[src/rtl/stopwatch_bcd_core.sv]
// Two-digit BCD stopwatch: debounced start/stop and clear, run/pause FSM, tick prescaler.
// Button-to-state latency is DEBOUNCE_CYCLES+3 edges; digits advance one edge after a tick.
module stopwatch_bcd_core #(
  parameter int TICK_DIV        = 5_000_000,
  parameter int DEBOUNCE_CYCLES = 50_000
) (
  input  logic       clk,
  input  logic       reset,
  input  logic       btn_start_stop,
  input  logic       btn_clear,
  output logic [3:0] tens,
  output logic [3:0] ones,
  output logic       running,
  output logic       rollover
);

  localparam int DB_W = $clog2(DEBOUNCE_CYCLES);
  localparam int PS_W = $clog2(TICK_DIV);

  typedef enum logic [1:0] {
    S_IDLE   = 2'd0,
    S_RUN    = 2'd1,
    S_PAUSED = 2'd2
  } state_t;

  state_t          r_state;
  state_t          w_state_nxt;

  // bit 0 = start/stop, bit 1 = clear
  logic [1:0]      w_btn;
  logic [1:0]      r_meta;
  logic [1:0]      r_sync;
  logic [1:0]      r_stable;
  logic [1:0]      r_stable_d;
  logic [DB_W-1:0] r_db_cnt [2];
  logic [1:0]      w_press;

  logic [PS_W-1:0] r_presc;
  logic            w_tick;
  logic [3:0]      r_tens;
  logic [3:0]      r_ones;
  logic            r_rollover;

  assign w_btn = {btn_clear, btn_start_stop};

  always_ff @(posedge clk) begin
    if (reset) begin
      r_meta     <= '0;
      r_sync     <= '0;
      r_stable   <= '0;
      r_stable_d <= '0;
      for (int i = 0; i < 2; i++) r_db_cnt[i] <= '0;
    end else begin
      r_meta     <= w_btn;
      r_sync     <= r_meta;
      r_stable_d <= r_stable;
      for (int i = 0; i < 2; i++) begin
        if (r_sync[i] == r_stable[i]) begin
          r_db_cnt[i] <= '0;
        end else if (r_db_cnt[i] == DB_W'(DEBOUNCE_CYCLES - 1)) begin
          r_stable[i] <= r_sync[i];
          r_db_cnt[i] <= '0;
        end else begin
          r_db_cnt[i] <= r_db_cnt[i] + 1'b1;
        end
      end
    end
  end

  assign w_press = r_stable & ~r_stable_d;

  always_ff @(posedge clk) begin
    if (reset) r_state <= S_IDLE;
    else       r_state <= w_state_nxt;
  end

  always_comb begin
    w_state_nxt = r_state;
    if (w_press[1]) begin
      w_state_nxt = S_IDLE;
    end else if (w_press[0]) begin
      case (r_state)
        S_IDLE:   w_state_nxt = S_RUN;
        S_RUN:    w_state_nxt = S_PAUSED;
        S_PAUSED: w_state_nxt = S_RUN;
        default:  w_state_nxt = S_IDLE;
      endcase
    end
  end

  assign w_tick = (r_presc == PS_W'(TICK_DIV - 1)) && (r_state == S_RUN);

  // Prescaler only moves in RUN, so a pause keeps the partial second.
  always_ff @(posedge clk) begin
    if (reset || w_press[1]) begin
      r_presc    <= '0;
      r_tens     <= 4'd0;
      r_ones     <= 4'd0;
      r_rollover <= 1'b0;
    end else begin
      r_rollover <= 1'b0;
      if (r_state == S_RUN) r_presc <= w_tick ? '0 : r_presc + 1'b1;
      if (w_tick) begin
        if (r_ones != 4'd9) begin
          r_ones <= r_ones + 4'd1;
        end else begin
          r_ones <= 4'd0;
          if (r_tens == 4'd9) begin
            r_tens     <= 4'd0;
            r_rollover <= 1'b1;
          end else begin
            r_tens <= r_tens + 4'd1;
          end
        end
      end
    end
  end

  assign tens     = r_tens;
  assign ones     = r_ones;
  assign running  = (r_state == S_RUN);
  assign rollover = r_rollover;

endmodule

[config.mk]
export PLATFORM = asap7
export DESIGN_NAME = stopwatch_bcd_core
export DESIGN_NICKNAME = d
export VERILOG_FILES = /design/src/rtl/stopwatch_bcd_core.sv
export SDC_FILE = /design/constraint.sdc
export NUM_CORES = 1
export LEC_CHECK = 0
export BUFFER_PORTS_ARGS = -buffer_cell BUFx2_ASAP7_75t_R
export CORE_UTILIZATION = 51
export CORNER = WC
export CTS_CLUSTER_DIAMETER = 40
export CTS_CLUSTER_SIZE = 25
export DETAILED_ROUTE_END_ITERATION = 10
export GPL_ROUTABILITY_DRIVEN = 1
export GPL_TIMING_DRIVEN = 0
export PLACE_DENSITY = 0.7
export SYNTH_ARGS = -nofsm -noshare
export SYNTH_HDL_FRONTEND = slang
export SYNTH_SLANG_ARGS = --single-unit
export TNS_END_PERCENT = 30
[constraint.sdc]
# times in ps, capacitances in fF
create_clock -name clk -period 718 [get_ports clk]
set_clock_uncertainty 15 [all_clocks]
set_input_delay 35.9 -clock clk [delete_from_list [all_inputs] [get_ports clk]]
set_output_delay 35.9 -clock clk [all_outputs]
set_load 5 [all_outputs]
==> metrics list, run 1 <==
- The flow ran to the end, and the final reports show no timing, DRC or antenna violations.
- Arithmetic-cell share of the synthesized area counting full adders, half adders and majority gates: 0
- CTS tree: done
* Synthesis warning total: 1
- Vias per inst: 6.63
- Most frequent cells in the layout: 74 x DFFHQNx1, 44 x AND3x1, 43 x BUFx2
* RSZ-0062 raised after global routing: false
- Measured along the x axis, the die boundary spans between 10 and 15 microns.
* Layout cell share with drive strength beyond 1: 0.328
* Seq pwr share: 0.599
- Basic-gate share of the synthesized area counting and, or, nand and nor cells: 0.342
- After synthesis, the largest family of logic cells by area is simple AND/OR/NAND/NOR gates.
- The average instance in the mapped netlist occupies about 0.14 sq um.
- Total half-perimeter wirelength after legalization and detailed placement: ~500 microns
* Seq/Total Area, Yosys: 0.435
* Net count of the mapped netlist: ~370
- First-pass GRT wire length: around 1300 microns
- For this run, the detailed router's first-pass iteration total came to 3.
- Setup violations remaining at the end of the flow were counted as 0.
- Count of input and output buffers: 12
* Power density over cell area: slightly below 3000 nW/um^2
- Overall die area: between 100 and 150 sq um
* Worst-case clock buffer depth: 2
* Fraction of synthesized cell area in xor and xnor cells: 0.0614
* Actual transition at the worst max-transition pin: ~120 ps
- The die is 11.9 microns tall.
* Area growth from synthesis to layout: 10.7%
* Maximum number of pins on one net before global-route repair: 13
* Routed WL: 725 microns
* Setup TNS: 0 ps
- Leaving out fill and tap cells, the most frequent cell in the layout is DFFHQNx1.
- Complex-gate fraction of the synthesized area: 0.110
- The total overflow left after global routing is 0.
* Summed instance area of the synthesized netlist: ~50 sq um
- Max-cap violations in this run came to 0.
- In this run the worst path has a maximum fanout of 7.
- Of the total power, the share spent switching nets is 0.220.
- Routability-driven placement finished with a final weighted congestion of around 0.51.
* Comb pwr share: 0.025
- At the worst endpoint, the required time is just under 800 ps.
* Static leakage power: 0.712 uW
- For this configuration, the core starts out at a cell density of 0.520.
- Time the final worst path needs with I/O delays and setup: roughly 500 ps
- Portion of total power attributed to the clock network: 0.376
- Overall power: 160 uW
* Post-detailed-route DRC marker count: 0
* Critical Path End Type: flop
* Synthesized flop and latch total: 74
- In this run, the number of DRC markers left after iteration 0 of detailed routing was 47.
- Number of routed nets with antenna violations: 0
* Detail-routed net length per standard cell: ~1.5 microns
- The number of slew-limit violations in the final report is 0.
* Clock transition at path regs: 59 ps
* Number of different library cells in the post-synthesis netlist: 31
* Worst supply voltage drop on vdd: roughly 1.8 mV
- Crit share post-route: 0.681
* Count of mapped cells out of synthesis: between 300 and 400
- Counting every sink on the clock net gives 74.
- Number of vias after detailed routing: ~3100
- Worst hold-check path type: in -> reg
* Sort of element at the start of the critical path: flop
- Data arrives at the worst endpoint at 551 ps.
* Power spent charging and discharging nets: roughly 35 uW
- The H-tree was split into 3 levels.
- Via count of the first global-routing pass: 3022
- The hold violation total from the final report came to 0.
* Category of the critical setup timing path: reg -> reg
- Final hold slack: roughly 18 ps
- Total CTS buffers: 9
- In the final design database the tool counted around 400 nets.
- The later pin in the worst-skew pair is clocked with a latency of approximately 100 ps.
- # IOs: 14
- In this run the tightest slew margin relative to its limit is 0.629.
- The total area inside the core boundary comes to between 90 and 100 sq um.
- All-layer global routing usage: 0.0697
- For this run, the share of the core covered by cells in the final layout is 0.576.
- CTS placed an instance of BUFx2 at the clock tree root.
- 0 antenna diodes ended up in the layout.
- Max Clk Rate: 2050 MHz
- Internal power: 124 uW
- Row generation in the floorplan step produced 36 rows.
[synth_stat cells]
| cell | count | area share |
|---|---|---|
| OAI21x1 | 20 | 0.047 |
| AND5x1 | 3 | 0.0070 |
| OA21x2 | 6 | 0.012 |
| DFFHQNx1 | 74 | 0.43 |
| OR4x2 | 2 | 0.0047 |
| BUFx2 | 11 | 0.016 |
| AND4x2 | 2 | 0.0047 |
| AND2x2 | 23 | 0.041 |
| AO31x2 | 1 | 0.0047 |
| OR5x2 | 2 | 0.0053 |
| NOR3x1 | 2 | 0.0065 |
| OR3x1 | 29 | 0.051 |
| OR2x2 | 12 | 0.021 |
| NOR2x1 | 8 | 0.014 |
| XOR2x2 | 16 | 0.052 |
| INVx2 | 1 | 0.0012 |
| OR4x1 | 18 | 0.037 |
| AOI21x1 | 3 | 0.0070 |
| AO21x1 | 4 | 0.0070 |
| AND4x1 | 5 | 0.010 |
| OA211x2 | 6 | 0.014 |
| OA31x2 | 3 | 0.013 |
| XNOR2x2 | 3 | 0.0097 |
| BUFx6f | 3 | 0.0088 |
| AO32x1 | 2 | 0.0047 |
| AND3x1 | 44 | 0.078 |
| NAND2x1 | 23 | 0.041 |
| INVx1 | 25 | 0.022 |
| OR5x1 | 8 | 0.019 |
| BUFx3 | 2 | 0.0035 |
| NAND3x1 | 1 | 0.0032 |
[metal layers]
metal  track usage  wire length (microns)  vias to the layer above
M5          0.0274                     16                        0
M7               0                      0                        -
M6               0                      0                        0
M3           0.137                    351                      102
M4          0.0177                     43                       17
M1               -                      -                     1341
M2           0.159                    314                     1671
[per-stage QoR]
step	area (sq um)	worst slack, ps	instances
after floorplan	49.7	261	362
after global routing	55.0	211	472
after global placement	52.6	239	446
after detailed placement	52.6	240	446
final	55.0	229	472
after CTS	55.0	226	472
[power groups by stage]
stage               clock network (uW)  registers, uW  logic (uW)
finish                            60.3           95.9        3.99
floorplan                            0            100        2.73
global placement                     0            100        3.35
global route                      64.5           96.1        4.20
detailed placement                   0            100        3.36
CTS                               61.4           96.0        4.02
[repair_timing]
item | 4_1_cts | 5_1_grt
hold buffers | 10 | 0
setup endpoints to repair | 0 | 0
gates resized for setup | 0 | 0
setup buffers | 0 | 0
endpoints found under the hold margin | 7 | 0
[worst max-delay path, cell delays in order, from the launching register on]
cell,delay (ps)
DFFHQNx1,113
OR4x1,94
OR3x1,74
OR5x1,87
XOR2x2,56
AND2x2,28
[final cells by class]
| type | count | area (sq um) |
|---|---|---|
| Buffer | 16 | 1.41 |
| Clock buffer | 13 | 1.40 |
| Clock inverter | 3 | 0.219 |
| Fill cell | 505 | 40.5 |
| Inverter | 26 | 1.15 |
| Multi-Input combinational cell | 246 | 25.5 |
| Sequential cell | 74 | 21.6 |
| Tap cell | 72 | 2.10 |
| Timing Repair Buffer | 22 | 1.60 |
[cells by family (layout without fill, tap and decap cells)]
group | count (synthesis) | count (layout)
AND/OR/NAND/NOR | 182 | 182
flip-flops | 74 | 74
AO/OA/AOI/OAI | 45 | 45
buffers and inverters | 42 | 80
XOR/XNOR | 19 | 19
[final timing paths]
check                 start         endpoint  slack (ps)  depth (start not counted)
max          r_db_cnt[0][0]  r_db_cnt[0][15]         229                          5
min                   reset    r_stable_d[0]          18                          5
max reg2reg  r_db_cnt[0][0]  r_db_cnt[0][15]         229                          5
min reg2reg       r_meta[1]        r_sync[1]          49                          1
[state kept, by name, indices dropped and copies added (netlist names)]
name / cells
r_stable_d: 2
r_meta: 2
r_stable: 2
tens: 4
rollover: 1
r_db_cnt: 32
r_state: 2
r_sync: 2
r_presc: 23
ones: 4
No activity file was read; power rests on OpenSTA's default activity.
==> run 2, diff against run 1 <==
Settings changed: ABC_AREA from default to 1, PLACE_DENSITY 0.7 to 0.72.
Clock period 718 ps to 430 ps, I/O delays scaled along.
==> run 2 against run 1 <==
  * Synthesized area rose by 24%
  * Maximum frequency rose by 18%
  * Cell count rose by 29%
  * Sequential share of layout area fell by 7.8 points
==> metrics list, run 2 <==
- The worst-case IR drop observed on VDD is 2.38 mV.
- Pre-CTS setup slack: 8.45 ps
- Internal power: about 240 uW
- # IOs: 14
* Power spent charging and discharging nets: 64.3 uW
- In this run the power density over the cells is ~4400 nW/um^2.
- Count of final hold-check violations: 0
- Leading cell types by count after synthesis: 74 x DFFHQNx1, 71 x INVx1, 66 x NOR2x1, 50 x NAND2x1, 27 x AND3x1
- At the pin with the least slew margin, the transition time is ~130 ps.
* RSZ-0062 raised after global routing: true
* Layout cell share with drive strength beyond 1: 0.281
- Detail-routed net length per standard cell: 1.48 microns
- The worst pin sits at a relative slew slack of 0.599.
- The tightest min-delay check is of the in -> reg type.
* Synthesis warning total: 1
* Clock Root Buffer: BUFx4
- Net count of the finished layout: 530
- TritonCTS created 9 clock buffers.
- Count of input and output buffers: 12
- Overall die area: ~170 sq um
- Via count of the first global-routing pass: roughly 3700
- For this configuration, the core starts out at a cell density of 0.520.
- Non-Filler Instances: between 600 and 700
* Comb pwr share: 0.031
- Max Clk Rate: 2410 MHz
- Critical path cell sequence: NOR2x1, NAND3x2, NOR2x1, INVx1, NOR3x2, NOR2x1, OA21x2
- Portion of total power attributed to the clock network: 0.437
* Routability congestion estimate: 0.550
- Vias per inst: a little over 6
- Counting along the longest clock path gives a buffer depth of 2.
* Worst path arrival time: between 400 and 500 ps
- Crit path required time: ~500 ps
- The die is 13.0 microns wide.
* Clock net sink count: 74
* Summed instance area of the synthesized netlist: about 60 sq um
- Peak per-stage delay on the critical path: roughly 100 ps
* Crit path max-delay cell type: DFFHQNx1
* Share of flip-flops with an asynchronous set or reset after synthesis: 0
- In this run the remaining antenna-violating nets after routing total 0.
* Number of different library cells in the post-synthesis netlist: 33
- Clock-pin slew was measured on the worst setup and hold paths at around 37 ps.
- GR Overflow Total: 0
- Sort of element at the start of the critical path: flop
- Number of rows created at floorplan: 40
* Post-detailed-route DRC marker count: 0
* Latest clock arrival within the worst-skew pair: 94 ps
* Time the final worst path needs with I/O delays and setup: a little over 400 ps
- Maximum number of pins on one net before global-route repair: 14
- The first global-routing pass estimated roughly 1600 microns of wire.
- Number of fill cells: 670
- Measured along the y axis, the die boundary spans approximately 13 microns.
- TritonCTS built the clock tree.
- Leading cell type by number of instances after synthesis: DFFHQNx1
- Biggest area contributors in the synthesized netlist: DFFHQNx1 35%, NOR2x1 9.4%, NAND2x1 7.1%
- Worst-path fanout max: 5
- The region available for standard cell placement spans ~120 sq um.
- Number of pins with negative max-slew slack in the final report: 0
- Top reg by flops: r_db_cnt
- For this run, the register share of the synthesized area comes to 0.350.
- Max-cap check violation count: 0
- In the global route stage, overall resource usage came out at 0.0709.
- Category of the critical setup timing path: reg -> reg
- Net switching share of the total power: 0.213
- Wires add up to about 900 microns.
* Crit share post-route: 0.966
- Number of antenna diodes: 0
- Number of vias after detailed routing: around 3800
- Final-report setup violation count: 0
- The register with the most flip-flops in the layout has 32 of them.
* Most frequent cells in the layout: 74 x DFFHQNx1, 70 x INVx1, 66 x NOR2x1
- The H-tree was split into 3 levels.
* Count of mapped cells out of synthesis: roughly 480
- Relative to the synthesized area, the layout overhead comes to 11.4%.
- The first TritonRoute pass finished after 3 iterations.
- Of the total power, registers draw 0.532.
- For this run, the leading register cell type out of synthesis is DFFHQNx1.
- Leading cell type in the layout, fill and taps excluded: DFFHQNx1
- Net count of the mapped netlist: approximately 500
* Cell repeated most along the worst path: NOR2x1
- Fraction of post-synthesis cell area in the top cell type by area: 0.350
* Final worst setup slack: 14.6 ps
- STA classifies the critical path endpoint as a flop.
* Result of the run: completed
* Total half-perimeter wirelength after legalization and detailed placement: ~670 microns
* Cell taking the most area after synthesis: DFFHQNx1
- The largest registers in the layout are r_db_cnt: 32 flops, r_presc: 23 flops.
* Static leakage power: 0.844 uW
- For this block, the initial DRC count from the detailed router was just under 90.
* Reg2Reg Setup Slack: about 15 ps
- After synthesis, the mean cell area works out to between 0.1 and 0.15 sq um.
- # placed instances: around 580
- Synthesized flop and latch total: 74
[run 2: changes by cell type after synthesis, moves of 7 or more]
cell     before  now
INVx1        25   71
OR3x1        29    5
NAND3x1       1   23
OR2x2        12    2
NAND2x1      23   50
AO21x1        4   11
AND3x1       44   27
NOR2x2        0    9
AND3x4        0    8
OR4x1        18    2
NOR2x1        8   66
OR5x1         8    0
XOR2x2       16    9
AOI21x1       3   22
[run 2: final timing paths]
kind | from | end | cells after the start
worst max-delay path | r_presc[5] | ones[2] | 7
worst min-delay path | reset | r_sync[1] | 5
worst max register to register | r_presc[5] | ones[2] | 7
worst min register to register | r_meta[1] | r_sync[1] | 1
[run 2: layer usage]
layer  up-vias  GRT usage  wire length, microns
M1        1618          -                     -
M2        2059      0.154                   377
M3         102      0.143                   455
M4          17     0.0246                    50
M5           0     0.0250                    21
M6           0          0                     0
M7           -          0                     0
[run 2: cell families (layout without fill, tap and decap cells)]
group	Yosys count	after routing	share of synthesized area
AO/OA/AOI/OAI	64	64	0.116
buffers and inverters	88	135	0.0722
XOR/XNOR	14	14	0.0364
flip-flops	74	74	0.350
AND/OR/NAND/NOR	244	244	0.425
[run 2: cell type report]
| class | count | area (sq um) | share of cell area |
|---|---|---|---|
| plain buffers | 10 | 0.904 | 0.0132 |
| clock buffers | 12 | 1.91 | 0.0278 |
| clock inverters | 4 | 0.321 | 0.00467 |
| inverters | 78 | 3.56 | 0.0518 |
| multi-input cells | 322 | 35.7 | 0.520 |
| flip-flops and latches | 74 | 21.6 | 0.314 |
| well taps | 80 | 2.33 | 0.0340 |
| repair buffers | 31 | 2.33 | 0.0340 |
[run 2: power groups by stage]
| stage | logic (uW) | registers, uW | clock network [uW] |
|---|---|---|---|
| global placement | 7.89 | 167 | 0 |
| detailed placement | 7.93 | 167 | 0 |
| floorplan | 6.80 | 167 | 0 |
| CTS | 9.13 | 160 | 134 |
| global route | 9.86 | 160 | 139 |
| finish | 9.38 | 160 | 132 |
[run 2: per-stage QoR]
step | hold slack [ps] | setup TNS (ps) | util | total power (uW) | area (sq um)
6_report | 8.73 | 0 | 0.580 | 301 | 68.6
5_1_grt | 4.36 | -0.526 | 0.580 | 309 | 68.6
4_1_cts | 6.38 | 0 | 0.572 | 303 | 67.8
3_5_place_dp | 29.4 | 0 | 0.547 | 175 | 64.8
3_3_place_gp | 29.7 | 0 | 0.547 | 175 | 64.8
2_1_floorplan | 17.4 | 0 | - | 174 | 61.6
[run 2: timing repair]
| item | CTS | global route |
|---|---|---|
| hold buffers | 10 | 0 |
| resized for setup | 0 | 2 |
| endpoints found under the setup margin | 0 | 23 |
| setup buffers | 0 | 9 |
| endpoints found under the hold margin | 14 | 0 |
[run 2: worst max-delay path, delay by kind of cell (launching register included)]
family	cells	cell delay, ps
AOI/OAI and AO/OA	1	34
buffers and inverters	1	39
DFF	1	100
and+or+nand+nor	5	205
